The PDK used here is IHP SG13G2 with a modified .lib file: the timing, capacitance and power values were changed, while the .lef, .gds and wire RC files are unchanged. All results below are for the modified .lib, and differ from what the original PDK gives.

==> src/rtl/rs_dispatch_unit_pkg.sv <==
// Shared types for the reservation-station dispatch path: dispatch/RS entry layouts and helpers.
package rs_dispatch_unit_pkg;

    localparam int unsigned PHY_REG_NUM = 32;
    localparam int unsigned PREG_W      = $clog2(PHY_REG_NUM);
    localparam int unsigned ROB_W       = 6;
    localparam int unsigned WB_WIDTH    = 2;

    typedef logic [PREG_W-1:0] preg_t;

    typedef struct packed {
        logic [3:0] fu_sel;
        logic [3:0] op;
    } OptionCodeSt;

    typedef struct packed {
        logic             valid;
        preg_t            psrc0;
        logic             psrc0_valid;
        preg_t            psrc1;
        logic             psrc1_valid;
        preg_t            pdest;
        logic             pdest_valid;
        logic [ROB_W-1:0] rob_idx;
        logic             position_bit;
    } DispatchInstSt;

    typedef struct packed {
        logic             valid;
        logic             issued;
        logic [ROB_W-1:0] rob_idx;
        logic             position_bit;
        preg_t            psrc0;
        logic             psrc0_ready;
        preg_t            psrc1;
        logic             psrc1_ready;
        preg_t            pdest;
        logic             pdest_valid;
    } RsBaseSt;

    function automatic RsBaseSt dis2rs(DispatchInstSt inst, logic r0, logic r1);
        RsBaseSt rs;
        rs              = '0;
        rs.valid        = 1'b1;
        rs.issued       = 1'b0;
        rs.rob_idx      = inst.rob_idx;
        rs.position_bit = inst.position_bit;
        rs.psrc0        = inst.psrc0;
        rs.psrc0_ready  = r0;
        rs.psrc1        = inst.psrc1;
        rs.psrc1_ready  = r1;
        rs.pdest        = inst.pdest;
        rs.pdest_valid  = inst.pdest_valid;
        return rs;
    endfunction

    function automatic logic wb_hit(logic [WB_WIDTH-1:0] wb, preg_t [WB_WIDTH-1:0] wb_pdest,
                                    preg_t preg);
        logic hit;
        hit = 1'b0;
        for (int i = 0; i < WB_WIDTH; i++) begin
            hit = hit | (wb[i] & (wb_pdest[i] == preg));
        end
        return hit;
    endfunction

endpackage

==> src/rtl/rs_dispatch_unit_if.sv <==
// RS write bus: per-bank entry, option code and the wr_valid/wr_ready handshake.
interface rs_dispatch_unit_if #(
    parameter int unsigned BANK_NUM    = 2,
    parameter type         OPTION_CODE = rs_dispatch_unit_pkg::OptionCodeSt
);
    rs_dispatch_unit_pkg::RsBaseSt [BANK_NUM-1:0] rs_base;
    OPTION_CODE [BANK_NUM-1:0]                    rs_oc;
    logic [BANK_NUM-1:0]                          wr_valid;
    logic [BANK_NUM-1:0]                          wr_ready;

    modport master (output rs_base, output rs_oc, output wr_valid, input wr_ready);
    modport slave  (input rs_base, input rs_oc, input wr_valid, output wr_ready);
endinterface

==> src/rtl/rs_dispatch_fifo.sv <==
// Per-bank skid FIFO toward one RS bank; stored entries and the head snoop writeback.
module rs_dispatch_fifo
    import rs_dispatch_unit_pkg::*;
#(
    parameter int unsigned BUF_DEPTH   = 4,
    parameter type         OPTION_CODE = OptionCodeSt
) (
    input  logic                 clk,
    input  logic                 rst,
    input  logic                 flush_i,
    input  logic                 push_i,
    input  RsBaseSt              push_base_i,
    input  OPTION_CODE           push_oc_i,
    input  logic                 wr_ready_i,
    input  logic [WB_WIDTH-1:0]  wb_i,
    input  preg_t [WB_WIDTH-1:0] wb_pdest_i,
    output RsBaseSt              rs_base_o,
    output OPTION_CODE           rs_oc_o,
    output logic                 wr_valid_o,
    output logic                 full_o
);
    localparam int unsigned AW = $clog2(BUF_DEPTH);

    RsBaseSt    ent_q [BUF_DEPTH];
    OPTION_CODE oc_q  [BUF_DEPTH];
    logic [AW:0]   wr_ptr_q, rd_ptr_q;
    logic [AW-1:0] wr_idx, rd_idx;
    logic          empty, pop;
    RsBaseSt       head;

    assign wr_idx     = wr_ptr_q[AW-1:0];
    assign rd_idx     = rd_ptr_q[AW-1:0];
    assign empty      = (wr_ptr_q == rd_ptr_q);
    assign full_o     = (wr_idx == rd_idx) && (wr_ptr_q[AW] != rd_ptr_q[AW]);
    assign pop        = ~empty & wr_ready_i;
    assign wr_valid_o = ~empty;

    always_ff @(posedge clk) begin
        if (rst || flush_i) begin
            wr_ptr_q <= '0;
            rd_ptr_q <= '0;
        end else begin
            if (push_i && !full_o) wr_ptr_q <= wr_ptr_q + (AW+1)'(1);
            if (pop)               rd_ptr_q <= rd_ptr_q + (AW+1)'(1);
        end
    end

    // The pushed slot is always free, so the push write never collides with a live snoop.
    always_ff @(posedge clk) begin
        for (int i = 0; i < BUF_DEPTH; i++) begin
            if (wb_hit(wb_i, wb_pdest_i, ent_q[i].psrc0)) ent_q[i].psrc0_ready <= 1'b1;
            if (wb_hit(wb_i, wb_pdest_i, ent_q[i].psrc1)) ent_q[i].psrc1_ready <= 1'b1;
        end
        if (push_i && !full_o && !flush_i && !rst) begin
            ent_q[wr_idx] <= push_base_i;
            oc_q[wr_idx]  <= push_oc_i;
        end
    end

    always_comb begin
        head             = ent_q[rd_idx];
        head.psrc0_ready = head.psrc0_ready | wb_hit(wb_i, wb_pdest_i, head.psrc0);
        head.psrc1_ready = head.psrc1_ready | wb_hit(wb_i, wb_pdest_i, head.psrc1);
        rs_base_o        = empty ? '0 : head;
        rs_oc_o          = empty ? '0 : oc_q[rd_idx];
    end

endmodule

==> src/rtl/rs_dispatch_unit.sv <==
// Dispatch producer: busy table, round-robin bank steering and per-bank RS write FIFOs.
module rs_dispatch_unit
    import rs_dispatch_unit_pkg::*;
#(
    parameter int unsigned BANK_NUM    = 2,
    parameter int unsigned BUF_DEPTH   = 4,
    parameter type         OPTION_CODE = OptionCodeSt
) (
    input  logic                         clk,
    input  logic                         rst,
    input  logic                         flush_i,
    input  DispatchInstSt [BANK_NUM-1:0] dis_inst_i,
    input  OPTION_CODE [BANK_NUM-1:0]    dis_oc_i,
    input  logic                         dis_valid_i,
    output logic                         dis_ready_o,
    input  logic [WB_WIDTH-1:0]          wb_i,
    input  preg_t [WB_WIDTH-1:0]         wb_pdest_i,
    rs_dispatch_unit_if.master           rs_wr_io
);
    localparam int unsigned BANK_W = (BANK_NUM > 1) ? $clog2(BANK_NUM) : 1;

    logic [BANK_W-1:0]         rr_ptr_q, rr_ptr_d;
    logic [PHY_REG_NUM-1:0]    busy_q, busy_d;
    logic [PHY_REG_NUM-1:0]    preg_ready;
    logic                      accept;
    logic [BANK_NUM-1:0]       bank_full, bank_push, bank_valid;
    RsBaseSt [BANK_NUM-1:0]    bank_base, bank_out_base;
    OPTION_CODE [BANK_NUM-1:0] bank_oc, bank_out_oc;

    assign dis_ready_o = ~|bank_full;
    assign accept      = dis_valid_i & dis_ready_o;

    always_comb begin
        for (int p = 0; p < PHY_REG_NUM; p++) begin
            preg_ready[p] = ~busy_q[p] | (p == 0) | wb_hit(wb_i, wb_pdest_i, preg_t'(p));
        end
    end

    // k-th valid lane goes to bank (rr + k) % BANK_NUM; earlier lanes' pdest shadow later sources.
    always_comb begin
        int unsigned       k;
        logic [BANK_W-1:0] bank;
        logic              r0, r1;
        bank_push = '0;
        bank_base = '0;
        bank_oc   = '0;
        k         = 0;
        bank      = '0;
        r0        = 1'b0;
        r1        = 1'b0;
        for (int l = 0; l < BANK_NUM; l++) begin
            if (dis_inst_i[l].valid) begin
                bank = BANK_W'((int'(rr_ptr_q) + k) % BANK_NUM);
                r0   = ~dis_inst_i[l].psrc0_valid | preg_ready[dis_inst_i[l].psrc0];
                r1   = ~dis_inst_i[l].psrc1_valid | preg_ready[dis_inst_i[l].psrc1];
                for (int j = 0; j < l; j++) begin
                    if (dis_inst_i[j].valid && dis_inst_i[j].pdest_valid) begin
                        if (dis_inst_i[j].pdest == dis_inst_i[l].psrc0) r0 = 1'b0;
                        if (dis_inst_i[j].pdest == dis_inst_i[l].psrc1) r1 = 1'b0;
                    end
                end
                bank_push[bank] = accept;
                bank_base[bank] = dis2rs(dis_inst_i[l], r0, r1);
                bank_oc[bank]   = dis_oc_i[l];
                k++;
            end
        end
        rr_ptr_d = accept ? BANK_W'((int'(rr_ptr_q) + k) % BANK_NUM) : rr_ptr_q;
    end

    // Allocation is applied after writeback so it wins on the same preg.
    always_comb begin
        busy_d = busy_q;
        for (int w = 0; w < WB_WIDTH; w++) begin
            if (wb_i[w]) busy_d[wb_pdest_i[w]] = 1'b0;
        end
        if (accept) begin
            for (int l = 0; l < BANK_NUM; l++) begin
                if (dis_inst_i[l].valid && dis_inst_i[l].pdest_valid) begin
                    busy_d[dis_inst_i[l].pdest] = 1'b1;
                end
            end
        end
        busy_d[0] = 1'b0;
    end

    always_ff @(posedge clk) begin
        if (rst || flush_i) begin
            busy_q   <= '0;
            rr_ptr_q <= '0;
        end else begin
            busy_q   <= busy_d;
            rr_ptr_q <= rr_ptr_d;
        end
    end

    for (genvar b = 0; b < BANK_NUM; b++) begin : g_bank
        rs_dispatch_fifo #(
            .BUF_DEPTH   (BUF_DEPTH),
            .OPTION_CODE (OPTION_CODE)
        ) u_fifo (
            .clk         (clk),
            .rst         (rst),
            .flush_i     (flush_i),
            .push_i      (bank_push[b]),
            .push_base_i (bank_base[b]),
            .push_oc_i   (bank_oc[b]),
            .wr_ready_i  (rs_wr_io.wr_ready[b]),
            .wb_i        (wb_i),
            .wb_pdest_i  (wb_pdest_i),
            .rs_base_o   (bank_out_base[b]),
            .rs_oc_o     (bank_out_oc[b]),
            .wr_valid_o  (bank_valid[b]),
            .full_o      (bank_full[b])
        );
    end

    assign rs_wr_io.rs_base  = bank_out_base;
    assign rs_wr_io.rs_oc    = bank_out_oc;
    assign rs_wr_io.wr_valid = bank_valid;

endmodule

==> src/flat_wrapper.sv <==
// flat-port wrapper written by rule: the top's interface ports become plain ports
module rs_dispatch_unit_flat import rs_dispatch_unit_pkg::*;
#(
    parameter int unsigned BANK_NUM    = 2,
    parameter int unsigned BUF_DEPTH   = 4,
    parameter type         OPTION_CODE = OptionCodeSt
)
  (clk, rst, flush_i, dis_inst_i, dis_oc_i, dis_valid_i, dis_ready_o, wb_i, wb_pdest_i, rs_wr_io_rs_base, rs_wr_io_rs_oc, rs_wr_io_wr_valid, rs_wr_io_wr_ready);
  rs_dispatch_unit_if #(.BANK_NUM(BANK_NUM), .OPTION_CODE(OPTION_CODE)) rs_wr_io_i ();
  input  logic clk;
  input  logic rst;
  input  logic flush_i;
  input  DispatchInstSt [BANK_NUM-1:0] dis_inst_i;
  input  OPTION_CODE [BANK_NUM-1:0] dis_oc_i;
  input  logic dis_valid_i;
  output logic dis_ready_o;
  input  logic [WB_WIDTH-1:0] wb_i;
  input  preg_t [WB_WIDTH-1:0] wb_pdest_i;
  output wire logic [$bits(rs_wr_io_i.rs_base)-1:0] rs_wr_io_rs_base;
  output wire logic [$bits(rs_wr_io_i.rs_oc)-1:0] rs_wr_io_rs_oc;
  output wire logic [$bits(rs_wr_io_i.wr_valid)-1:0] rs_wr_io_wr_valid;
  input wire logic [$bits(rs_wr_io_i.wr_ready)-1:0] rs_wr_io_wr_ready;
  assign rs_wr_io_rs_base = rs_wr_io_i.rs_base;
  assign rs_wr_io_rs_oc = rs_wr_io_i.rs_oc;
  assign rs_wr_io_wr_valid = rs_wr_io_i.wr_valid;
  assign rs_wr_io_i.wr_ready = rs_wr_io_wr_ready;
  rs_dispatch_unit #(.BANK_NUM(BANK_NUM), .BUF_DEPTH(BUF_DEPTH), .OPTION_CODE(OPTION_CODE)) u_core (.clk(clk), .rst(rst), .flush_i(flush_i), .dis_inst_i(dis_inst_i), .dis_oc_i(dis_oc_i), .dis_valid_i(dis_valid_i), .dis_ready_o(dis_ready_o), .wb_i(wb_i), .wb_pdest_i(wb_pdest_i), .rs_wr_io(rs_wr_io_i));
endmodule
==> config.mk <==
export PLATFORM = ihp-sg13g2
export DESIGN_NAME = rs_dispatch_unit_flat
export DESIGN_NICKNAME = d
export VERILOG_FILES = /design/src/rtl/rs_dispatch_unit_pkg.sv /design/src/rtl/rs_dispatch_unit_if.sv /design/src/rtl/rs_dispatch_fifo.sv /design/src/rtl/rs_dispatch_unit.sv /design/src/flat_wrapper.sv
export SDC_FILE = /design/constraint.sdc
export NUM_CORES = 1
export LEC_CHECK = 0
export ABC_AREA = 1
export BUFFER_PORTS_ARGS = -buffer_cell sg13g2_buf_2
export CORE_MARGIN = 20
export CORE_UTILIZATION = 40
export CTS_BUF_LIST = sg13g2_buf_16
export CTS_CLUSTER_DIAMETER = 200
export DETAILED_ROUTE_END_ITERATION = 8
export HOLD_SLACK_MARGIN = 0.06
export LIB_FILES = /design/modified/sg13g2_stdcell_typ_1p20V_25C.lib
export RECOVER_POWER = 100
export SLEW_MARGIN = 20
export SYNTH_ARGS = -nofsm -noshare
export SYNTH_HDL_FRONTEND = slang
export SYNTH_HIERARCHICAL = 1
export SYNTH_SLANG_ARGS = --single-unit
==> constraint.sdc <==
create_clock -name clk -period 2.8 [get_ports clk]
set_input_delay 0.56 -clock clk [delete_from_list [all_inputs] [get_ports clk]]
set_output_delay 0.56 -clock clk [all_outputs]
set_load 0.01 [all_outputs]
==> ihp-sg13g2_excerpts/config.mk <==
# Some lines of ihp-sg13g2/config.mk
# The design's config.mk overrides what is set with ?=.
export DONT_USE_CELLS += \
sg13g2_lgcp_1 \
sg13g2_sighold \
sg13g2_slgcp_1 \
sg13g2_dfrbp_2
export IO_PLACER_V ?= Metal2
export IO_PLACER_H ?= Metal3
export CORE_MARGIN ?= 17.5
export PLACE_DENSITY ?= 0.65
export MIN_ROUTING_LAYER    ?= Metal2
export MAX_ROUTING_LAYER    ?= Metal5
==> ihp-sg13g2_excerpts/tech.lef <==
# Some lines of ihp-sg13g2/lef/sg13g2_tech.lef
LAYER Metal1
  TYPE ROUTING ;
  DIRECTION HORIZONTAL ;
  PITCH 0.42 ;
  WIDTH 0.16 ;
END Metal1
LAYER Metal2
  TYPE ROUTING ;
  DIRECTION VERTICAL ;
  PITCH 0.48 ;
  WIDTH 0.20 ;
END Metal2
LAYER Metal3
  TYPE ROUTING ;
  DIRECTION HORIZONTAL ;
  PITCH 0.42 ;
  WIDTH 0.20 ;
END Metal3
LAYER Metal4
  TYPE ROUTING ;
  DIRECTION VERTICAL ;
  PITCH 0.48 ;
  WIDTH 0.20 ;
END Metal4
LAYER Metal5
  TYPE ROUTING ;
  DIRECTION HORIZONTAL ;
  PITCH 0.42 ;
  WIDTH 0.20 ;
END Metal5
# Some lines of ihp-sg13g2/lef/sg13g2_stdcell.lef
SITE CoreSite
  CLASS CORE ;
  SIZE 0.48 BY 3.78 ;
END CoreSite
==> ihp-sg13g2_excerpts/setRC.tcl <==
# Some lines of ihp-sg13g2/setRC.tcl
# kohm/um and pF/um, for estimates until the routed wires are extracted.
set_layer_rc -layer Metal2 -resistance 2.53519E-03 -capacitance 1.69121E-04
set_layer_rc -layer Metal3 -resistance 1.54329E-03 -capacitance 1.82832E-04
set_layer_rc -layer Metal4 -resistance 6.31424E-04 -capacitance 1.66454E-04
set_layer_rc -layer Metal5 -resistance 6.84051E-04 -capacitance 8.57431E-05
set_wire_rc -signal -resistance 2.07259E-03 -capacitance 1.73072E-04
set_wire_rc -clock -resistance 2.48603E-03 -capacitance 1.44812E-04
==> ihp-sg13g2_excerpts/modified/cells.lib <==
/* modified .lib: these are not the original PDK's values */
/* An excerpt, not the whole library; the values are the modified ones that the flow read. Cells:
   for some kinds of gate, the type with the most total area after synthesis of the first run. Some
   cells of the worst setup path after synthesis of the first run are included. Delay tables are
   given for some arcs of that path, cut to the rows and columns near its slews and loads. The other
   tables are samples, cut to their first index points. Other cells, attributes and tables are
   omitted. */
/* /design/modified/sg13g2_stdcell_typ_1p20V_25C.lib (modified) */
library (sg13g2_stdcell_typ_1p20V_25C) {
  delay_model : table_lookup;
  capacitive_load_unit (1,pf);
  leakage_power_unit : "1pW";
  time_unit : "1ns";
  voltage_unit : "1V";
  input_threshold_pct_fall : 50;
  input_threshold_pct_rise : 50;
  nom_voltage : 1.2;
  output_threshold_pct_fall : 50;
  output_threshold_pct_rise : 50;
  slew_lower_threshold_pct_fall : 20;
  slew_lower_threshold_pct_rise : 20;
  slew_upper_threshold_pct_fall : 80;
  slew_upper_threshold_pct_rise : 80;
  power_lut_template (POWER_7x7ds1) {
    variable_1 : input_transition_time;
    variable_2 : total_output_net_capacitance;
  }
  lu_table_template (TIMING_DELAY_7x7ds1) {
    variable_1 : input_net_transition;
    variable_2 : total_output_net_capacitance;
  }
  power_lut_template (passive_POWER_7x1ds1) {
    variable_1 : input_transition_time;
  }
  cell (sg13g2_a21oi_1) {
    area : 9.072;
    cell_leakage_power : 53.8042;
    pin (Y) {
      direction : "output";
      function : "!((A1*A2)+B1)";
      timing () {
        related_pin : "A2";
        timing_sense : negative_unate;
        timing_type : combinational;
        cell_rise (TIMING_DELAY_7x7ds1) {
          index_1 ("0.0966, 0.174, 0.3294");
          index_2 ("0.001, 0.0234");
          values ( \
            "0.0797995, 0.210852", \
            "0.0961306, 0.237577", \
            "0.117466, 0.284695" \
          );
        }
      }
    }
    pin (A1) {
      direction : "input";
      capacitance : 0.00379754;
    }
    pin (A2) {
      direction : "input";
      capacitance : 0.00384236;
    }
    pin (B1) {
      direction : "input";
      capacitance : 0.00362665;
    }
  }
  cell (sg13g2_and2_1) {
    area : 9.072;
    cell_leakage_power : 74.3094;
    pin (X) {
      direction : "output";
      function : "(A*B)";
      timing () {
        related_pin : "A";
        timing_sense : positive_unate;
        timing_type : combinational;
        cell_rise (TIMING_DELAY_7x7ds1) {
          index_1 ("0.0186, 0.0966");
          index_2 ("0.001, 0.0234");
          values ( \
            "0.0888387, 0.18101", \
            "0.131973, 0.225448" \
          );
        }
      }
    }
    pin (A) {
      direction : "input";
      capacitance : 0.00266969;
    }
    pin (B) {
      direction : "input";
      capacitance : 0.00266293;
    }
  }
  cell (sg13g2_buf_1) {
    area : 7.2576;
    cell_leakage_power : 46.3331;
    pin (X) {
      direction : "output";
      function : "A";
      timing () {
        related_pin : "A";
        timing_sense : positive_unate;
        timing_type : combinational;
        cell_fall (TIMING_DELAY_7x7ds1) {
          index_1 ("0.0966, 0.174");
          index_2 ("0.0234, 0.039, 0.0648, 0.108");
          values ( \
            "0.235946, 0.293961, 0.389311, 0.548655", \
            "0.27135, 0.329547, 0.425151, 0.58443" \
          );
        }
      }
    }
    pin (A) {
      direction : "input";
      capacitance : 0.00289714;
    }
  }
  cell (sg13g2_buf_4) {
    area : 14.5152;
    pin (X) {
      direction : "output";
      function : "A";
      timing () {
        related_pin : "A";
        timing_sense : positive_unate;
        timing_type : combinational;
        cell_fall (TIMING_DELAY_7x7ds1) {
          index_1 ("0.0186, 0.0966, 0.174");
          index_2 ("0.001, 0.0936");
          values ( \
            "0.103658, 0.210232", \
            "0.165743, 0.273991", \
            "0.206711, 0.318423" \
          );
        }
      }
    }
    pin (A) {
      direction : "input";
      capacitance : 0.00473875;
    }
  }
  cell (sg13g2_buf_8) {
    area : 23.5872;
    pin (X) {
      direction : "output";
      function : "A";
      timing () {
        related_pin : "A";
        timing_sense : positive_unate;
        timing_type : combinational;
        cell_rise (TIMING_DELAY_7x7ds1) {
          index_1 ("0.0186, 0.0966");
          index_2 ("0.001, 0.1872, 0.312");
          values ( \
            "0.0927449, 0.21366, 0.286479", \
            "0.155506, 0.278374, 0.350946" \
          );
        }
      }
    }
    pin (A) {
      direction : "input";
      capacitance : 0.0109642;
    }
  }
  cell (sg13g2_dfrbpq_1) {
    area : 48.9888;
    cell_leakage_power : 433.939;
    pin (Q) {
      direction : "output";
      function : "IQ";
      timing () {
        related_pin : "CLK";
        timing_sense : non_unate;
        timing_type : rising_edge;
        cell_rise (TIMING_DELAY_7x7ds1) {
          index_1 ("0.0186, 0.0966, 0.174");
          index_2 ("0.001, 0.0234");
          values ( \
            "0.134428, 0.190538", \
            "0.166739, 0.223344", \
            "0.188815, 0.245315" \
          );
        }
      }
    }
    pin (CLK) {
      direction : "input";
      capacitance : 0.00318513;
      internal_power () {
        rise_power (passive_POWER_7x1ds1) {
          index_1 ("0.0186, 0.0966");
          values ( \
            "0.00773276, 0.00746235" \
          );
        }
      }
    }
    pin (D) {
      direction : "input";
      capacitance : 0.00163256;
    }
    pin (RESET_B) {
      direction : "input";
      capacitance : 0.00584966;
    }
    ff (IQ,IQN) {
      clear : "RESET_B'";
      clocked_on : "CLK";
      next_state : "D";
    }
  }
  cell (sg13g2_inv_1) {
    area : 5.4432;
    cell_leakage_power : 52.2927;
    pin (Y) {
      direction : "output";
      function : "!(A)";
      timing () {
        related_pin : "A";
        timing_sense : negative_unate;
        timing_type : combinational;
        cell_fall (TIMING_DELAY_7x7ds1) {
          index_1 ("0.0186, 0.0966, 0.174");
          index_2 ("0.001, 0.0234");
          values ( \
            "0.0246559, 0.0894638", \
            "0.0492084, 0.146134", \
            "0.0625044, 0.18835" \
          );
        }
      }
    }
    pin (A) {
      direction : "input";
      capacitance : 0.00289612;
    }
  }
  cell (sg13g2_mux2_1) {
    area : 18.144;
    cell_leakage_power : 165.047;
    pin (X) {
      direction : "output";
      function : "(!S*A0)+(S*A1)";
      timing () {
        related_pin : "A0";
        timing_sense : positive_unate;
        timing_type : combinational;
        cell_rise (TIMING_DELAY_7x7ds1) {
          index_1 ("0.0186, 0.0966");
          index_2 ("0.001, 0.0234");
          values ( \
            "0.125975, 0.238582", \
            "0.182603, 0.295741" \
          );
        }
      }
    }
    pin (A0) {
      direction : "input";
      capacitance : 0.00308641;
    }
    pin (A1) {
      direction : "input";
      capacitance : 0.00320192;
    }
    pin (S) {
      direction : "input";
      capacitance : 0.00560584;
    }
  }
  cell (sg13g2_nand2_1) {
    area : 7.2576;
    cell_leakage_power : 67.4338;
    pin (Y) {
      direction : "output";
      function : "!(A*B)";
      internal_power () {
        related_pin : "B";
        rise_power (POWER_7x7ds1) {
          index_1 ("0.0186, 0.0966, 0.174");
          index_2 ("0.001, 0.0234, 0.039");
          values ( \
            "0.00224424, 0.00241398, 0.00238558", \
            "0.00206872, 0.00225736, 0.00226334", \
            "0.00220257, 0.00218641, 0.00222911" \
          );
        }
      }
    }
    pin (A) {
      direction : "input";
      capacitance : 0.00395372;
    }
    pin (B) {
      direction : "input";
      capacitance : 0.00408002;
    }
  }
  cell (sg13g2_nand3_1) {
    area : 9.072;
    pin (Y) {
      direction : "output";
      function : "!(A*B*C)";
      timing () {
        related_pin : "A";
        timing_sense : negative_unate;
        timing_type : combinational;
        cell_fall (TIMING_DELAY_7x7ds1) {
          index_1 ("0.0186, 0.0966, 0.174, 0.3294");
          index_2 ("0.001, 0.0234");
          values ( \
            "0.047444, 0.194662", \
            "0.0749742, 0.234447", \
            "0.0924839, 0.272515", \
            "0.116798, 0.336104" \
          );
        }
      }
    }
    pin (A) {
      direction : "input";
      capacitance : 0.00394528;
    }
    pin (B) {
      direction : "input";
      capacitance : 0.004123;
    }
    pin (C) {
      direction : "input";
      capacitance : 0.00408146;
    }
  }
  cell (sg13g2_nor2_1) {
    area : 7.2576;
    cell_leakage_power : 63.8511;
    pin (Y) {
      direction : "output";
      function : "!(A+B)";
      timing () {
        related_pin : "B";
        timing_sense : negative_unate;
        timing_type : combinational;
        cell_fall (TIMING_DELAY_7x7ds1) {
          index_1 ("0.0186, 0.0966, 0.174");
          index_2 ("0.001, 0.0234");
          values ( \
            "0.0234744, 0.0789024", \
            "0.0462203, 0.128166", \
            "0.0583617, 0.164948" \
          );
        }
      }
      internal_power () {
        related_pin : "B";
        rise_power (POWER_7x7ds1) {
          index_1 ("0.0186, 0.0966");
          index_2 ("0.001, 0.0234, 0.039");
          values ( \
            "0.00266232, 0.00316028, 0.00316326", \
            "0.00256289, 0.00285839, 0.00290072" \
          );
        }
      }
    }
    pin (A) {
      direction : "input";
      capacitance : 0.00331434;
    }
    pin (B) {
      direction : "input";
      capacitance : 0.00318178;
    }
  }
  cell (sg13g2_o21ai_1) {
    area : 9.072;
    cell_leakage_power : 102.578;
    pin (Y) {
      direction : "output";
      function : "!((A1+A2)*B1)";
      timing () {
        related_pin : "A1";
        timing_sense : negative_unate;
        timing_type : combinational;
        cell_rise (TIMING_DELAY_7x7ds1) {
          index_1 ("0.0186, 0.0966, 0.174");
          index_2 ("0.001, 0.0234");
          values ( \
            "0.0835519, 0.279534", \
            "0.119185, 0.32004", \
            "0.142355, 0.354706" \
          );
        }
      }
    }
    pin (A1) {
      direction : "input";
      capacitance : 0.00424815;
    }
    pin (A2) {
      direction : "input";
      capacitance : 0.00420916;
    }
    pin (B1) {
      direction : "input";
      capacitance : 0.00404413;
    }
  }
  cell (sg13g2_or2_2) {
    area : 10.8864;
    cell_leakage_power : 94.1466;
    pin (X) {
      direction : "output";
      function : "(A+B)";
      timing () {
        related_pin : "A";
        timing_sense : positive_unate;
        timing_type : combinational;
        cell_rise (TIMING_DELAY_7x7ds1) {
          index_1 ("0.0186, 0.0966, 0.174");
          index_2 ("0.001, 0.0468, 0.078");
          values ( \
            "0.0845533, 0.175497, 0.230938", \
            "0.137315, 0.229235, 0.284654", \
            "0.173358, 0.267999, 0.323327" \
          );
        }
      }
    }
    pin (A) {
      direction : "input";
      capacitance : 0.00257889;
    }
    pin (B) {
      direction : "input";
      capacitance : 0.00239781;
    }
  }
  cell (sg13g2_tiehi) {
    area : 7.2576;
    cell_leakage_power : 39.4849;
    pin (L_HI) {
      direction : "output";
      function : "1";
    }
  }
  cell (sg13g2_xor2_1) {
    area : 14.5152;
    cell_leakage_power : 147.854;
    pin (X) {
      direction : "output";
      function : "(A^B)";
      timing () {
        related_pin : "A";
        timing_sense : non_unate;
        timing_type : combinational;
        cell_rise (TIMING_DELAY_7x7ds1) {
          index_1 ("0.0186, 0.0966");
          index_2 ("0.001, 0.0234, 0.039");
          values ( \
            "0.0845657, 0.27456, 0.404688", \
            "0.125769, 0.322224, 0.452775" \
          );
        }
      }
    }
    pin (A) {
      direction : "input";
      capacitance : 0.00700923;
    }
    pin (B) {
      direction : "input";
      capacitance : 0.00626544;
    }
  }
}
# results with the modified .lib
==> Word level (Yosys, flattened, before mapping) <==
Memories as Yosys holds them, arrays and structs flattened. A register that Yosys moved wholly into a read port is not among the register bits.
Cells that the tools add are included.
Widths: inputs -> output; s select.
{ "op_classes": {"n_eq_ne": 110, "mux": 99, "add_sub_neg": 7, "reduce_logical": 23, "n_lt_le_gt_ge": 16, "bitwise": 241} }
{ "op_table": {"columns": ["cell", "n"], "rows": [
  ["$eq 5x5->1", 42],
  ["$mux 32", 6],
  ["$eq 5x5->1 const B", 32],
  ["$mux 27", 4],
  ["$mux 54", 2],
  ["$and 1x1->1", 105],
  ["$or 1x1->1", 90],
  ["$eq 5x4->1 const B", 16],
  ["$and 32x32->32", 2],
  ["$not 32->32", 2],
  ["$or 32x32->32", 2],
  ["$and 54x54->54", 1],
  ["$bwmux 54", 1],
  ["$demux 27 s1", 2],
  ["$mux 1", 54],
  ["$lt 5x6->1 const B", 8],
  ["$eq 5x3->1 const B", 8],
  ["$not 1->1", 37],
  ["$mux 16", 2],
  ["$mux 8", 4],
  ["$bmux 1 s5", 4],
  ["$demux 1 s5", 4],
  ["$eq 5x2->1 const B", 4],
  ["$ge 5x1->1 const B", 4],
  ["20 further kinds", 60]
]} }
{ "totals": {"output_inout_bits": 73, "mem_bits_rw": 280, "word_cells": 507, "input_bits": 86, "register_bits": 45, "n_memories": 4} }
{ "mem_list": {"columns": ["memory", "depth", "word_bits", "read_ports", "rd_ports_with_merged_regs", "wr", "line_no", "rtl"], "rows": [
  ["u_core.g_bank[0].u_fifo.ent_q", 4, 27, 5, 1, 5, "rs_dispatch_fifo.sv:24", "RsBaseSt ent_q [BUF_DEPTH];"],
  ["u_core.g_bank[1].u_fifo.ent_q", 4, 27, 5, 1, 5, "rs_dispatch_fifo.sv:24", null],
  ["u_core.g_bank[0].u_fifo.oc_q", 4, 8, 1, 1, 1, "rs_dispatch_fifo.sv:25", "OPTION_CODE oc_q [BUF_DEPTH];"],
  ["u_core.g_bank[1].u_fifo.oc_q", 4, 8, 1, 1, 1, "rs_dispatch_fifo.sv:25", null]
]} }

==> Logic depth before layout (Yosys ltp) <==
Gate-level depths: netlist of the first run.
{ "logic_depth": {"ltp_word": 15, "depth_mapped": 19, "mapped_depth_nobuf": 18} }

==> Cells and area by module <==
Netlist of the first run, hierarchy kept.
{ "modules_own_cells": {"columns": ["module", "seq_area_each_um2", "n_inst", "area_each_um2", "cells_each"], "rows": [
  ["rs_dispatch_fifo (u_core.g_bank[1].u_fifo)", 7250.3, 1, 16025.9, 1179],
  ["rs_dispatch_fifo (u_core.g_bank[0].u_fifo)", 7250.3, 1, 15893.3, 1166],
  ["rs_dispatch_unit", 1567.6, 1, 8814.2, 892]
]} }

==> Worst setup path before layout of the first run <==
Ideal clock, no wire load.
{ "synth_timing": {"kind": "input-to-reg", "start": "input port dis_inst_i[25] in the netlist's numbering", "end": "memory u_core/g_bank[0].u_fifo/ent_q[0][13] in the netlist's numbering", "setup_time_ns": 0.106, "arrival_time_ns": 2.257, "slack_ns": 0.437, "required_time_ns": 2.694, "stages": 13, "n_path_buf": 4, "cell_sequence": "inv_1 > nor2_2 > inv_1 > buf_1 > a21oi_1 > nor2b_2 > nand3_1 > buf_4 > nor2_2 > buf_8 > buf_8 > nor2_1 > nor2_1"} }
{ "synth_lines": {"columns": ["item", "line_no", "rtl"], "rows": [
  ["start, declared", "flat_wrapper.sv:13", "input DispatchInstSt [BANK_NUM-1:0] dis_inst_i;"],
  ["end, declared", "rs_dispatch_fifo.sv:24", null]
]} }

==> Final worst setup path of the first run <==
{ "layout_timing": {"start": "input port wb_pdest_i[2] in the netlist's numbering", "end": "output port rs_wr_io_rs_base[12]"} }
{ "layout_between": {"elab_chain_len": 5} }
{ "layout_rtl": {"columns": ["item", "line_no", "rtl"], "rows": [
  ["start, declared", "flat_wrapper.sv:18", "input preg_t [WB_WIDTH-1:0] wb_pdest_i;"],
  ["$eq 5x5->1", "rs_dispatch_unit_pkg.sv:62", "hit = hit | (wb[i] & (wb_pdest[i] == preg));"],
  ["$and 1x1->1", "rs_dispatch_unit_pkg.sv:62", null],
  ["$or 1x1->1", "rs_dispatch_unit_pkg.sv:62", null],
  ["$or 1x1->1", "rs_dispatch_fifo.sv:62", "head.psrc0_ready = head.psrc0_ready | wb_hit(wb_i, wb_pdest_i, head.psrc0);"],
  ["$mux 27", "rs_dispatch_fifo.sv:64", "rs_base_o = empty ? '0 : head;"],
  ["end, declared", "flat_wrapper.sv:19", "output wire logic [$bits(rs_wr_io_i.rs_base)-1:0] rs_wr_io_rs_base;"]
]} }
Every way passes these cells.

==> Use of the excerpt's cells after synthesis of the first run <==
{ "synth_cells_by_type": {"columns": ["cell_type", "n", "total_area_um2"], "rows": [
  ["dfrbpq_1", 328, 16068.3],
  ["nor2_1", 628, 4557.8],
  ["nand2_1", 547, 3969.9],
  ["a21oi_1", 323, 2930.3],
  ["o21ai_1", 258, 2340.6],
  ["inv_1", 269, 1464.2],
  ["mux2_1", 46, 834.6],
  ["nand3_1", 84, 762.0],
  ["buf_1", 98, 711.2],
  ["buf_8", 24, 566.1],
  ["xor2_1", 28, 406.4],
  ["buf_4", 14, 203.2],
  ["and2_1", 18, 163.3],
  ["tiehi", 3, 21.8],
  ["or2_2", 1, 10.9],
  ["other types (19)", 568, 5722.7],
  ["all cells", 3237, 40733.4]
]} }

==> Worst setup path after synthesis of the first run, arc by arc <==
Ideal clock, no wire load.
{ "synth_launch": {"kind": "input-to-reg", "port_arrival_ns": 0.5600} }
{ "synth_path_arcs": {"columns": ["cell_type", "pins", "edge_in_out", "input_transition_ns", "load_cap_pF", "arc_delay_ns"], "rows": [
  ["inv_1", "A->Y", "rise->fall", 0.0000, 0.0152, 0.0551],
  ["nor2_2", "B->Y", "fall->rise", 0.0597, 0.0180, 0.1060],
  ["inv_1", "A->Y", "rise->fall", 0.1027, 0.0205, 0.1366],
  ["buf_1", "A->X", "fall->fall", 0.1018, 0.0395, 0.2982],
  ["a21oi_1", "A2->Y", "fall->rise", 0.2128, 0.0030, 0.1145],
  ["nor2b_2", "B_N->Y", "rise->rise", 0.0692, 0.0232, 0.1809],
  ["nand3_1", "A->Y", "rise->fall", 0.1236, 0.0045, 0.1074],
  ["buf_4", "A->X", "fall->fall", 0.0860, 0.0345, 0.1964],
  ["nor2_2", "B->Y", "fall->rise", 0.0707, 0.0112, 0.0853],
  ["buf_8", "A->X", "rise->rise", 0.0764, 0.0498, 0.1713],
  ["buf_8", "A->X", "rise->rise", 0.0667, 0.0326, 0.1522],
  ["nor2_1", "B->Y", "rise->fall", 0.0526, 0.0031, 0.0397],
  ["nor2_1", "B->Y", "fall->rise", 0.0552, 0.0016, 0.0535]
]} }
{ "synth_capture": {"arrival_time_ns": 2.2572, "required_time_ns": 2.6942, "slack_ns": 0.4370} }

# results with the modified .lib
==> out/results.tsv, run 1 <==
stage	metric	value	unit
status	status	finished, final reports clean	
synth	synth_sequential_area_ratio	39.45	%
detailed_routing	drtAntennaViolNets	0	
synth	netlist_instances	3237	
clock_network	tritoncts.num_buffers	50	
cells_and_area	area_delta_synth_final	19.79	%
cells_and_area	final_design_area_no_fill	48800	sq um
detailed_routing	drt_pass1_iterations	5	
sta	finalClockSkew	0.02332	ns
pwr	static-leakage-power	2298	nW
sta	worst_slack	0.0003206	ns
sta	hold_viol_final	0	
place	placement.cell_area	45780	sq um
sta	grt_setup_unrepaired	true	
global_route	grt_start_max_net_pins	9	
floorplanning	ioPinCount	159	
sta	finalWorstPathRequiredPeriod	2.800	ns
detailed_routing	route.detailed.drc	0	
floorplanning	starting_density	40.74	%
sta	worst_hold_slack	0.2833	ns
clock_network	cts_max_path_buffers	3	
setup_path	worst-r2r-setup-slack	0.23	ns
synth	synth_warnings	6	
clock_network	hold_bufs_at_cts	0	
job	maxCapViolations	0	
setup_path	worstPathRequired	2.24	ns
floorplanning	area_of_the_die	129000	sq um
place	place_ws	-0.02691	ns
global_route	globalRoute.totalOverflow	0	
synth	yosysUniqueCellTypes	34	
global_route	grt_usage	11.10	%
detailed_routing	post_drt_via_cell_ratio	5.888	
synth	synth.cell_area	40740	sq um
cells_and_area	antenna_cells_inserted	0	
clock_network	clkSinkCount	328	
sta	report.final.slew_viol_count	0	
cells_and_area	layout-drive-gt1-share	10.42	%
clock_network	root_buffer	sg13g2_buf_16	
floorplanning	die_x	359.1	um
pwr	power.density	252.5	nW/um^2
place	gp_congestion	0.5846	
clock_network	cts_htree_levels	3	
global_route	grt_pass1_wl	164.6	mm
setup_path	rr_endpoint	u_core/g_bank[1].u_fifo/ent_q[3][18]	
detailed_routing	via_count	23499	
floorplanning	fp.coreArea	100000	sq um
setup_path	crit_path_start_kind	primary input	
floorplanning	floorplan_row_count	83	
min_path	hold_path_class	reg2reg	
place	port_buffers	158	
synth	post_synth.cell_area_avg	12.58	sq um
place	hpwl_after_detailed_placement	89.94	mm
sta	timing.max_slew.rel_slack	71.41	%
detailed_routing	drt-wirelength-per-cell	27.96	um
setup_path	worst_r2r_path_depth	13	
cells_and_area	finish.net_count	4072	
min_path	timing.hold.worst.start	u_core/g_bank[1].u_fifo/oc_q[2][5]	
global_route	number_of_global_route_vias_before_repair	23155	
min_path	min_delay_worst_endpoint	u_core/g_bank[1].u_fifo/oc_q[2][5]	
floorplanning	tap_cells	0	
detailed_routing	drt_iter0_drc	1483	
sta	setup_violations	0	
sta	max_fanout_violation_count	0	
pwr	ir_worst_vdd	12090	uV
setup_path	critical_path.endpoint_type	primary output	
synth	synth_seq_cells	328	
sta	max_freq	357.2	MHz
global_route	antenna_found_initial	0	
clock_network	worstSkewPairLatency	0.59	ns
setup_path	timing.setup.critical_path_class	in2out	
clock_network	clkSlewWorstSetupHoldPaths	0.04	ns
setup_path	cp_max_fo	8	
sta	period_share	99.99	%
setup_path	crit-reg2reg-launch	u_core/g_bank[0].u_fifo/rd_ptr_q[2]	
detailed_routing	drt-total-wl	111.6	mm
sta	tightest_slew	0.7168	ns
setup_path	cp.arrival	2.24	ns
clock_network	cts_tree	done	
sta	timing.setup.tns	0	ns
min_path	min_delay_path_depth	2	
floorplanning	die_h	359.1	um
## layer usage
layer,track usage [%],vias up,wire (um)
Metal3,20.44,898,56340
Metal4,0.5825,28,7413
Metal2,23.65,10589,47620
Metal1,-,11984,-
Metal5,0.002661,-,225
## worst max-delay path by stage
stage,startpoint,endpoint,slack (ns)
floorplan,dis_inst_i[25],u_core/g_bank[0].u_fifo/ent_q[0][13],0.44
global placement,dis_inst_i[25],u_core/g_bank[0].u_fifo/ent_q[1][20],-0.03
detailed placement,dis_inst_i[25],u_core/g_bank[1].u_fifo/oc_q[2][3],-0.03
CTS,flip-flop,rs_wr_io_rs_base[12],-0.04
global route,flip-flop,rs_wr_io_rs_base[12],-0.12
finish,wb_pdest_i[2],rs_wr_io_rs_base[12],0.0003
## state kept, by name (all words and copies together) (netlist names), named ones only
name and cells:
u_core/g_bank.u_fifo/oc_q 64, u_core/g_bank.u_fifo/wr_ptr_q 6, u_core/g_bank.u_fifo/ent_q 216, u_core/rr_ptr_q 1, u_core/busy_q 31, u_core/g_bank.u_fifo/rd_ptr_q 6
## cells by family after synthesis
logic type	count (synthesis)	share of synthesized area, %
AND/OR/NAND/NOR	1665	32.43
flip-flops	328	39.45
multiplexers	46	2.049
XOR/XNOR	51	1.817
AO/OA/AOI/OAI	652	15.05
other	4	0.07127
buffers and inverters	491	9.136
## worst max-delay path: stages
cell and delay, ns:
sg13g2_buf_2 0.26, sg13g2_buf_1 0.48, sg13g2_inv_1 0.26, sg13g2_nand3_1 0.13
sg13g2_nand2_1 0.08, sg13g2_nor2_1 0.10, sg13g2_a21oi_2 0.10, sg13g2_a21oi_2 0.09
sg13g2_buf_2 0.17
## report_power, final
| group | internal (W) | switching (W) |
|---|---|---|
| logic | 0.000815 | 0.00125 |
| registers | 0.00482 | 0.000294 |
| clock network | 0.00341 | 0.00173 |
## cells in the final DEF, fill, tap and decap left out, types with 18 or more instances in the layout
cell type        count
sg13g2_a21oi_1     316
sg13g2_a221oi_1     18
sg13g2_a22oi_1      46
sg13g2_and2_1       18
sg13g2_buf_1       318
sg13g2_buf_16       58
sg13g2_buf_2       212
sg13g2_buf_4        27
sg13g2_dfrbpq_1    325
sg13g2_inv_1       264
sg13g2_mux2_1       46
sg13g2_nand2_1     528
sg13g2_nand2_2      31
sg13g2_nand3_1      84
sg13g2_nand4_1      18
sg13g2_nor2_1      625
sg13g2_nor2b_1      52
sg13g2_nor3_1      247
sg13g2_nor3_2       18
sg13g2_o21ai_1     258
sg13g2_tiehi       328
sg13g2_xnor2_1      23
sg13g2_xor2_1       28
## timing repair
action                                  4_1_cts  5_1_grt
resized for setup                            60       53
pin swaps                                     1       12
setup buffers                                 0        5
endpoints found under the setup margin       57       53
## through the flow
| step | util [%] | std cells | total power, W |
|---|---|---|---|
| finish | 48.80 | 3991 | 0.01232 |
| global placement | 45.78 | 3929 | 0.007142 |
| CTS | 48.61 | 3986 | 0.01228 |
| global route | 48.80 | 3991 | 0.01277 |
| detailed placement | 45.78 | 3929 | 0.007157 |
| floorplan | - | 3567 | 0.006479 |
## cells in the mapped netlist
master           instances  area [sq um]
sg13g2_o21ai_1         258          2341
sg13g2_buf_1            98         711.2
sg13g2_inv_1           269          1464
sg13g2_buf_8            24         566.1
sg13g2_xor2_1           28         406.4
sg13g2_xnor2_1          23         333.8
sg13g2_nor2_2           11         119.8
sg13g2_a21oi_2           5         72.58
sg13g2_inv_2             8         58.06
sg13g2_nor2_1          628          4558
sg13g2_and2_1           18         163.3
sg13g2_a21oi_1         323          2930
sg13g2_tielo             1         7.258
sg13g2_mux2_1           46         834.6
sg13g2_inv_4             6         65.32
sg13g2_or2_2             1         10.89
sg13g2_nand2_2          12         130.6
sg13g2_a22oi_1          46         499.0
sg13g2_nor2b_2           4         50.80
sg13g2_nor2b_1          51         462.7
sg13g2_a221oi_1         18         261.3
sg13g2_tiehi             3         21.77
sg13g2_nand2b_2          1         14.52
sg13g2_nor4_1           10         108.9
sg13g2_dfrbpq_1        328         16070
sg13g2_nand2_1         547          3970
sg13g2_nor3_1          248          2250
sg13g2_buf_4            14         203.2
sg13g2_a21o_1            2         25.40
sg13g2_buf_2            72         653.2
sg13g2_nand4_1          18         196.0
sg13g2_nand2b_1         15         136.1
sg13g2_nand3_1          84         762.0
sg13g2_nor3_2           17         277.6
## cell type report
type | count | area [sq um]
Tie cell | 334 | 2424
Timing Repair Buffer | 575 | 5069
Fill cell | 6229 | 51200
Sequential cell | 328 | 16070
Clock buffer | 57 | 2586
Multi-Input combinational cell | 2414 | 21040
Inverter | 283 | 1608
Note: power is estimated with default switching activity, not from simulation.
==> run 2: changes to the inputs <==
Settings changed: CORE_UTILIZATION 40 to 25.
# results with the modified .lib
==> run 2 against run 1 <==
Compared with the run above:
- clock power hardly changed
- count of clock-buffer cells in the layout stayed put
- cell count is 0.85% higher
- clock skew is 0.0028 ns higher
- worst setup slack better by 0.017 ns
- power is 1.0% higher
- final area is 3.2% higher
- critical path type is now reg2out
- highest routed layer unchanged
==> out/results.tsv, run 2 (synthesis results as in run 1) <==
stage	metric	value	unit
setup_path	crit-reg2reg-launch	u_core/g_bank[0].u_fifo/wr_ptr_q[1]	
detailed_routing	drt_iter0_drc	1634	
min_path	hold_path_class	reg2reg	
floorplanning	fp.coreArea	161600	sq um
detailed_routing	drt-total-wl	118.7	mm
job	maxCapViolations	0	
detailed_routing	via_count	24172	
global_route	antenna_found_initial	2	
sta	hold_viol_final	0	
sta	max_fanout_violation_count	0	
cells_and_area	finish.net_count	4106	
floorplanning	starting_density	25.21	%
setup_path	critical_path.endpoint_type	primary output	
floorplanning	tap_cells	0	
sta	finalWorstPathRequiredPeriod	2.783	ns
cells_and_area	top_register	u_core/g_bank.u_fifo/ent_q	
global_route	globalRoute.totalOverflow	0	
setup_path	cp.arrival	2.22	ns
sta	tightest_slew	0.5427	ns
setup_path	rr_endpoint	u_core/g_bank[1].u_fifo/ent_q[2][20]	
floorplanning	ioPinCount	159	
pwr	power	0.01245	W
cells_and_area	final_common_cell	sg13g2_nor2_1	
global_route	grt_pass1_wl	172.4	mm
cells_and_area	biggestRegsByFlops	u_core/g_bank.u_fifo/ent_q x216, u_core/g_bank.u_fifo/oc_q x64, u_core/busy_q x31	
setup_path	worst-r2r-setup-slack	0.14	ns
sta	period_share	99.39	%
status	status	finished, final reports clean	
clock_network	root_buffer	sg13g2_buf_16	
clock_network	worstSkewPairLatency	0.58	ns
sta	grt_setup_unrepaired	true	
clock_network	clkSlewWorstSetupHoldPaths	0.05	ns
cells_and_area	most-common-layout-cells	sg13g2_nor2_1, sg13g2_nand2_1, sg13g2_tiehi, sg13g2_dfrbpq_1, sg13g2_a21oi_1	
sta	timing.setup.tns	0	ns
setup_path	worstPathRequired	2.24	ns
sta	setup_violations	0	
pwr	static-leakage-power	4853	nW
detailed_routing	route.detailed.drc	0	
min_path	timing.hold.worst.start	u_core/g_bank[1].u_fifo/ent_q[2][25]	
clock_network	clkSinkCount	328	
global_route	number_of_global_route_vias_before_repair	23423	
setup_path	crit_path_start_kind	flip-flop	
detailed_routing	metal3RoutedLength	54.62	mm
cells_and_area	largest_reg_flops	216	
clock_network	hold_bufs_at_cts	0	
cells_and_area	area_delta_synth_final	23.66	%
detailed_routing	drtAntennaViolNets	0	
place	port_buffers	158	
clock_network	tritoncts.num_buffers	50	
sta	report.final.slew_viol_count	0	
cells_and_area	antenna_cells_inserted	0	
setup_path	worst_r2r_path_depth	14	
place	hpwl_after_detailed_placement	96.60	mm
global_route	grt_usage	7.579	%
min_path	min_delay_worst_endpoint	u_core/g_bank[1].u_fifo/ent_q[2][25]	
sta	timing.max_slew.rel_slack	78.35	%
pwr	ir_worst_vdd	5507	uV
place	gp_congestion	0.5582	
detailed_routing	drt_pass1_iterations	5	
clock_network	cts_tree	done	
detailed_routing	routedLengthmetal2	55.67	mm
floorplanning	floorplan_row_count	106	
floorplanning	die_x	443.7	um
setup_path	cp_max_fo	6	
detailed_routing	drt-wirelength-per-cell	29.49	um
cells_and_area	layout-drive-gt1-share	13.14	%
min_path	min_delay_path_depth	2	
floorplanning	area_of_the_die	196800	sq um
detailed_routing	metal4RoutedLength	7.652	mm
cells_and_area	layout.filler_cells	10996	
sta	max_freq	359.3	MHz
setup_path	timing.setup.critical_path_class	reg2out	
clock_network	cts_htree_levels	3	
pwr	power.density	247.1	nW/um^2
detailed_routing	post_drt_via_cell_ratio	6.005	
sta	finalClockSkew	0.02608	ns
global_route	grt_start_max_net_pins	9	
clock_network	cts_max_path_buffers	3	
floorplanning	die_h	443.7	um
run 2: layer usage:
metal   GRT usage (%)  part of all wire (%)
Metal5         0.1067                  0.62
Metal3          12.73                    46
Metal4         0.4367                   6.4
Metal2          17.50                    47
run 2: repair_timing:
| action | 4_1_cts | 5_1_grt |
|---|---|---|
| endpoints found under the setup margin | 137 | 76 |
| resized for setup | 78 | 119 |
| pin swaps | 5 | 18 |
| setup buffers | 8 | 8 |
run 2: stage by stage:
stage | setup slack [ns] | util, % | hold WS (ns) | cell area (sq um) | cells
final | 0.01714 | 31.18 | 0.2856 | 50370 | 4025
after global routing | -0.1010 | 31.18 | 0.2953 | 50370 | 4025
after CTS | -0.07196 | 30.77 | 0.2887 | 49710 | 4017
after detailed placement | -0.1442 | 28.93 | 0.2771 | 46730 | 3952
after global placement | -0.1319 | 28.92 | 0.2709 | 46720 | 3951
after floorplan | 0.4370 | - | 0.2629 | 43130 | 3567
run 2: power breakdown:
| part | total [W] | switching [W] | internal, W |
|---|---|---|---|
| combinational | 0.00215 | 0.00128 | 0.000868 |
| clock | 0.00517 | 0.00176 | 0.00341 |
| sequential | 0.00512 | 0.000303 | 0.00482 |
| total | 0.0124 | 0.00335 | 0.00909 |
run 2: critical path, cell delays in order (launching register included):
cell             delay, ns
sg13g2_dfrbpq_2       0.24
sg13g2_buf_8          0.19
sg13g2_buf_8          0.14
sg13g2_a21oi_1        0.10
sg13g2_o21ai_1        0.17
sg13g2_buf_1          0.19
sg13g2_nand3_1        0.06
sg13g2_nand2_1        0.09
sg13g2_nor2_2         0.08
sg13g2_a21oi_2        0.07
sg13g2_a21oi_2        0.12
sg13g2_buf_8          0.19
run 2: final cells by class:
| type | instances | area, sq um | area share [%] |
|---|---|---|---|
| Multi-Input combinational cell | 2414 | 21210 | 42.10 |
| Inverter | 283 | 1624 | 3.224 |
| Timing Repair Buffer | 609 | 6457 | 12.82 |
| Sequential cell | 328 | 16080 | 31.91 |
| Tie cell | 334 | 2424 | 4.812 |
| Clock buffer | 57 | 2586 | 5.133 |
run 2: worst max path at each step:
stage	to	slack, ns	cells past startpoint
finish	rs_wr_io_rs_base[12]	0.02	11
global placement	u_core/g_bank[0].u_fifo/ent_q[1][9]	-0.13	14
floorplan	u_core/g_bank[0].u_fifo/ent_q[0][13]	0.44	13
global route	rs_wr_io_rs_base[12]	-0.10	12
detailed placement	u_core/g_bank[0].u_fifo/ent_q[1][10]	-0.14	14
CTS	rs_wr_io_rs_base[39]	-0.07	11
==> run 3: changes to the inputs <==
Settings changed: CORE_UTILIZATION 25 to 58, PLACE_DENSITY from default to 0.78.
# results with the modified .lib
==> run 3 against run 2 <==
Compared with the run above:
- critical path depth fell by 1
- power down 1.1%
- clock skew shrank 0.0064 ns
- hold slack gained 0.00075 ns
- non-clock buffer count is 103 lower
- sequential power is essentially flat
- first-iteration DRC count is 43% higher
- critical endpoint is now rs_wr_io_rs_base[33]
- largest cell class unchanged
==> out/results.tsv, run 3 (synthesis results as in run 1) <==
stage	metric	value	unit
floorplanning	die_h	305.0	um
cells_and_area	biggestRegsByFlops	u_core/g_bank.u_fifo/ent_q x216, u_core/g_bank.u_fifo/oc_q x64, u_core/busy_q x31	
min_path	hold_path_class	reg2reg	
detailed_routing	top_signal_layer_used	Metal5	
cells_and_area	multi_input_area	21030	sq um
setup_path	worstPathRequired	2.24	ns
detailed_routing	routedLengthmetal2	49.12	mm
global_route	grt_usage	14.94	%
floorplanning	area_of_the_die	93030	sq um
detailed_routing	post_drt_via_cell_ratio	6.323	
cells_and_area	layout-drive-gt1-share	10.94	%
pwr	power	0.01231	W
setup_path	crit_path_start_kind	primary input	
clock_network	cts_htree_levels	3	
place	hpwl_after_detailed_placement	87.47	mm
cells_and_area	largest_reg_flops	216	
pwr	static-leakage-power	1047	nW
detailed_routing	drt-wirelength-per-cell	27.98	um
clock_network	worstSkewPairLatency	0.56	ns
setup_path	timing.setup.critical_path_class	in2out	
clock_network	cts_max_path_buffers	3	
floorplanning	fp.coreArea	68980	sq um
clock_network	clkSinkCount	328	
global_route	grt_pass1_wl	165.2	mm
clock_network	clkSlewWorstSetupHoldPaths	0.05	ns
place	port_buffers	158	
floorplanning	die_x	305.0	um
sta	setup_violations	0	
cells_and_area	layout.filler_cells	3473	
sta	report.final.slew_viol_count	0	
setup_path	cp_max_fo	7	
detailed_routing	route.detailed.drc	0	
sta	grt_setup_unrepaired	true	
detailed_routing	metal4RoutedLength	12.00	mm
sta	finalWorstPathRequiredPeriod	2.751	ns
floorplanning	tap_cells	0	
cells_and_area	area_delta_synth_final	18.71	%
clock_network	root_buffer	sg13g2_buf_16	
sta	worst_hold_slack	0.2863	ns
cells_and_area	finish.net_count	4003	
detailed_routing	drt_iter0_drc	2331	
detailed_routing	drt_pass1_iterations	6	
setup_path	cp.arrival	2.19	ns
cells_and_area	regArea	16080	sq um
detailed_routing	drt-total-wl	109.7	mm
sta	tightest_slew	0.8502	ns
setup_path	critical_path.endpoint_type	primary output	
detailed_routing	metal3RoutedLength	47.60	mm
sta	period_share	98.26	%
floorplanning	ioPinCount	159	
detailed_routing	via_count	24799	
floorplanning	starting_density	59.05	%
cells_and_area	top_register	u_core/g_bank.u_fifo/ent_q	
clock_network	hold_bufs_at_cts	0	
global_route	grt_start_max_net_pins	9	
status	status	finished, final reports clean	
global_route	number_of_global_route_vias_before_repair	23524	
sta	max_freq	363.5	MHz
global_route	antenna_found_initial	0	
pwr	ir_worst_vdd	6025	uV
detailed_routing	drtAntennaViolNets	0	
job	maxCapViolations	0	
place	gp_congestion	0.6148	
pwr	power.density	254.6	nW/um^2
clock_network	tritoncts.num_buffers	50	
clock_network	cts_tree	done	
cells_and_area	final_common_cell	sg13g2_nor2_1	
sta	timing.max_slew.rel_slack	66.09	%
cells_and_area	antenna_cells_inserted	0	
floorplanning	floorplan_row_count	69	
sta	max_fanout_violation_count	0	
sta	finalClockSkew	0.01968	ns
global_route	globalRoute.totalOverflow	0	
cells_and_area	most-common-layout-cells	sg13g2_nor2_1, sg13g2_nand2_1, sg13g2_tiehi, sg13g2_dfrbpq_1, sg13g2_a21oi_1	
sta	hold_viol_final	0	
run 3: changes by cell type in the layout (fill, tap and decap cells not counted), moves of 8 or more:
cell / before / now
sg13g2_nor2_2: 28 / 11
sg13g2_a21oi_1: 308 / 320
sg13g2_buf_8: 60 / 21
sg13g2_buf_1: 281 / 241
sg13g2_buf_4: 45 / 22
sg13g2_a21oi_2: 20 / 8
sg13g2_nor2_1: 611 / 628
sg13g2_buf_16: 66 / 58
run 3: routing by layer:
layer | track usage (%) | vias up
Metal5 | 0.1027 | -
Metal4 | 1.771 | 122
Metal3 | 23.69 | 1759
Metal2 | 35.56 | 11057
Metal1 | - | 11861
run 3: report_power, final:
group          switching, W  total [W]  internal (W)
combinational       0.00127    0.00209      0.000814
sequential         0.000298    0.00512       0.00482
clock               0.00170    0.00511       0.00340
total               0.00327     0.0123       0.00904
run 3: area by class of cell:
class / count / share of cell area [%]
inverter: 283 / 3.354
multi-input combinational: 2414 / 43.50
timing repair buffer: 506 / 9.542
sequential: 328 / 33.24
tie: 334 / 5.013
clock buffer: 57 / 5.347
run 3: metrics by stage:
stage | setup WS (ns) | instances | instance area, sq um | util (%) | TNS (ns)
2_1_floorplan | 0.4370 | 3567 | 43130 | - | 0
3_3_place_gp | 0.003208 | 3851 | 45140 | 65.44 | 0
3_5_place_dp | -0.04491 | 3851 | 45140 | 65.44 | -0.1102
4_1_cts | 0.006306 | 3910 | 47970 | 69.54 | 0
5_1_grt | -0.06089 | 3922 | 48360 | 70.10 | -0.5423
6_report | 0.04871 | 3922 | 48360 | 70.10 | 0
run 3: worst paths after layout:
path / slack [ns] / startpoint / end / cells after the start
worst max-delay path: 0.05 / wb_pdest_i[5] / rs_wr_io_rs_base[33] / 10
worst min-delay path: 0.29 / u_core/g_bank[0].u_fifo/oc_q[2][4] / u_core/g_bank[0].u_fifo/oc_q[2][4] / 2
worst max register to register: 0.15 / u_core/g_bank[0].u_fifo/wr_ptr_q[0] / u_core/g_bank[1].u_fifo/ent_q[1][21] / 13
worst min register to register: 0.29 / u_core/g_bank[0].u_fifo/oc_q[2][4] / u_core/g_bank[0].u_fifo/oc_q[2][4] / 2
run 3: critical path, stage by stage:
cell and delay, ns:
sg13g2_buf_2 0.18, sg13g2_buf_1 0.49, sg13g2_inv_1 0.33, sg13g2_a21oi_1 0.13, sg13g2_nor2_1 0.07, sg13g2_nand2_1 0.04, sg13g2_nor2b_1 0.04, sg13g2_a21oi_1 0.09
sg13g2_a21oi_1 0.08, sg13g2_buf_2 0.17
run 3: what timing repair did:
action | 4_1_cts | 5_1_grt
setup endpoints to repair | 61 | 136
setup buffers | 2 | 12
resized for setup | 62 | 70
pin swaps | 1 | 9
gates cloned | 0 | 0
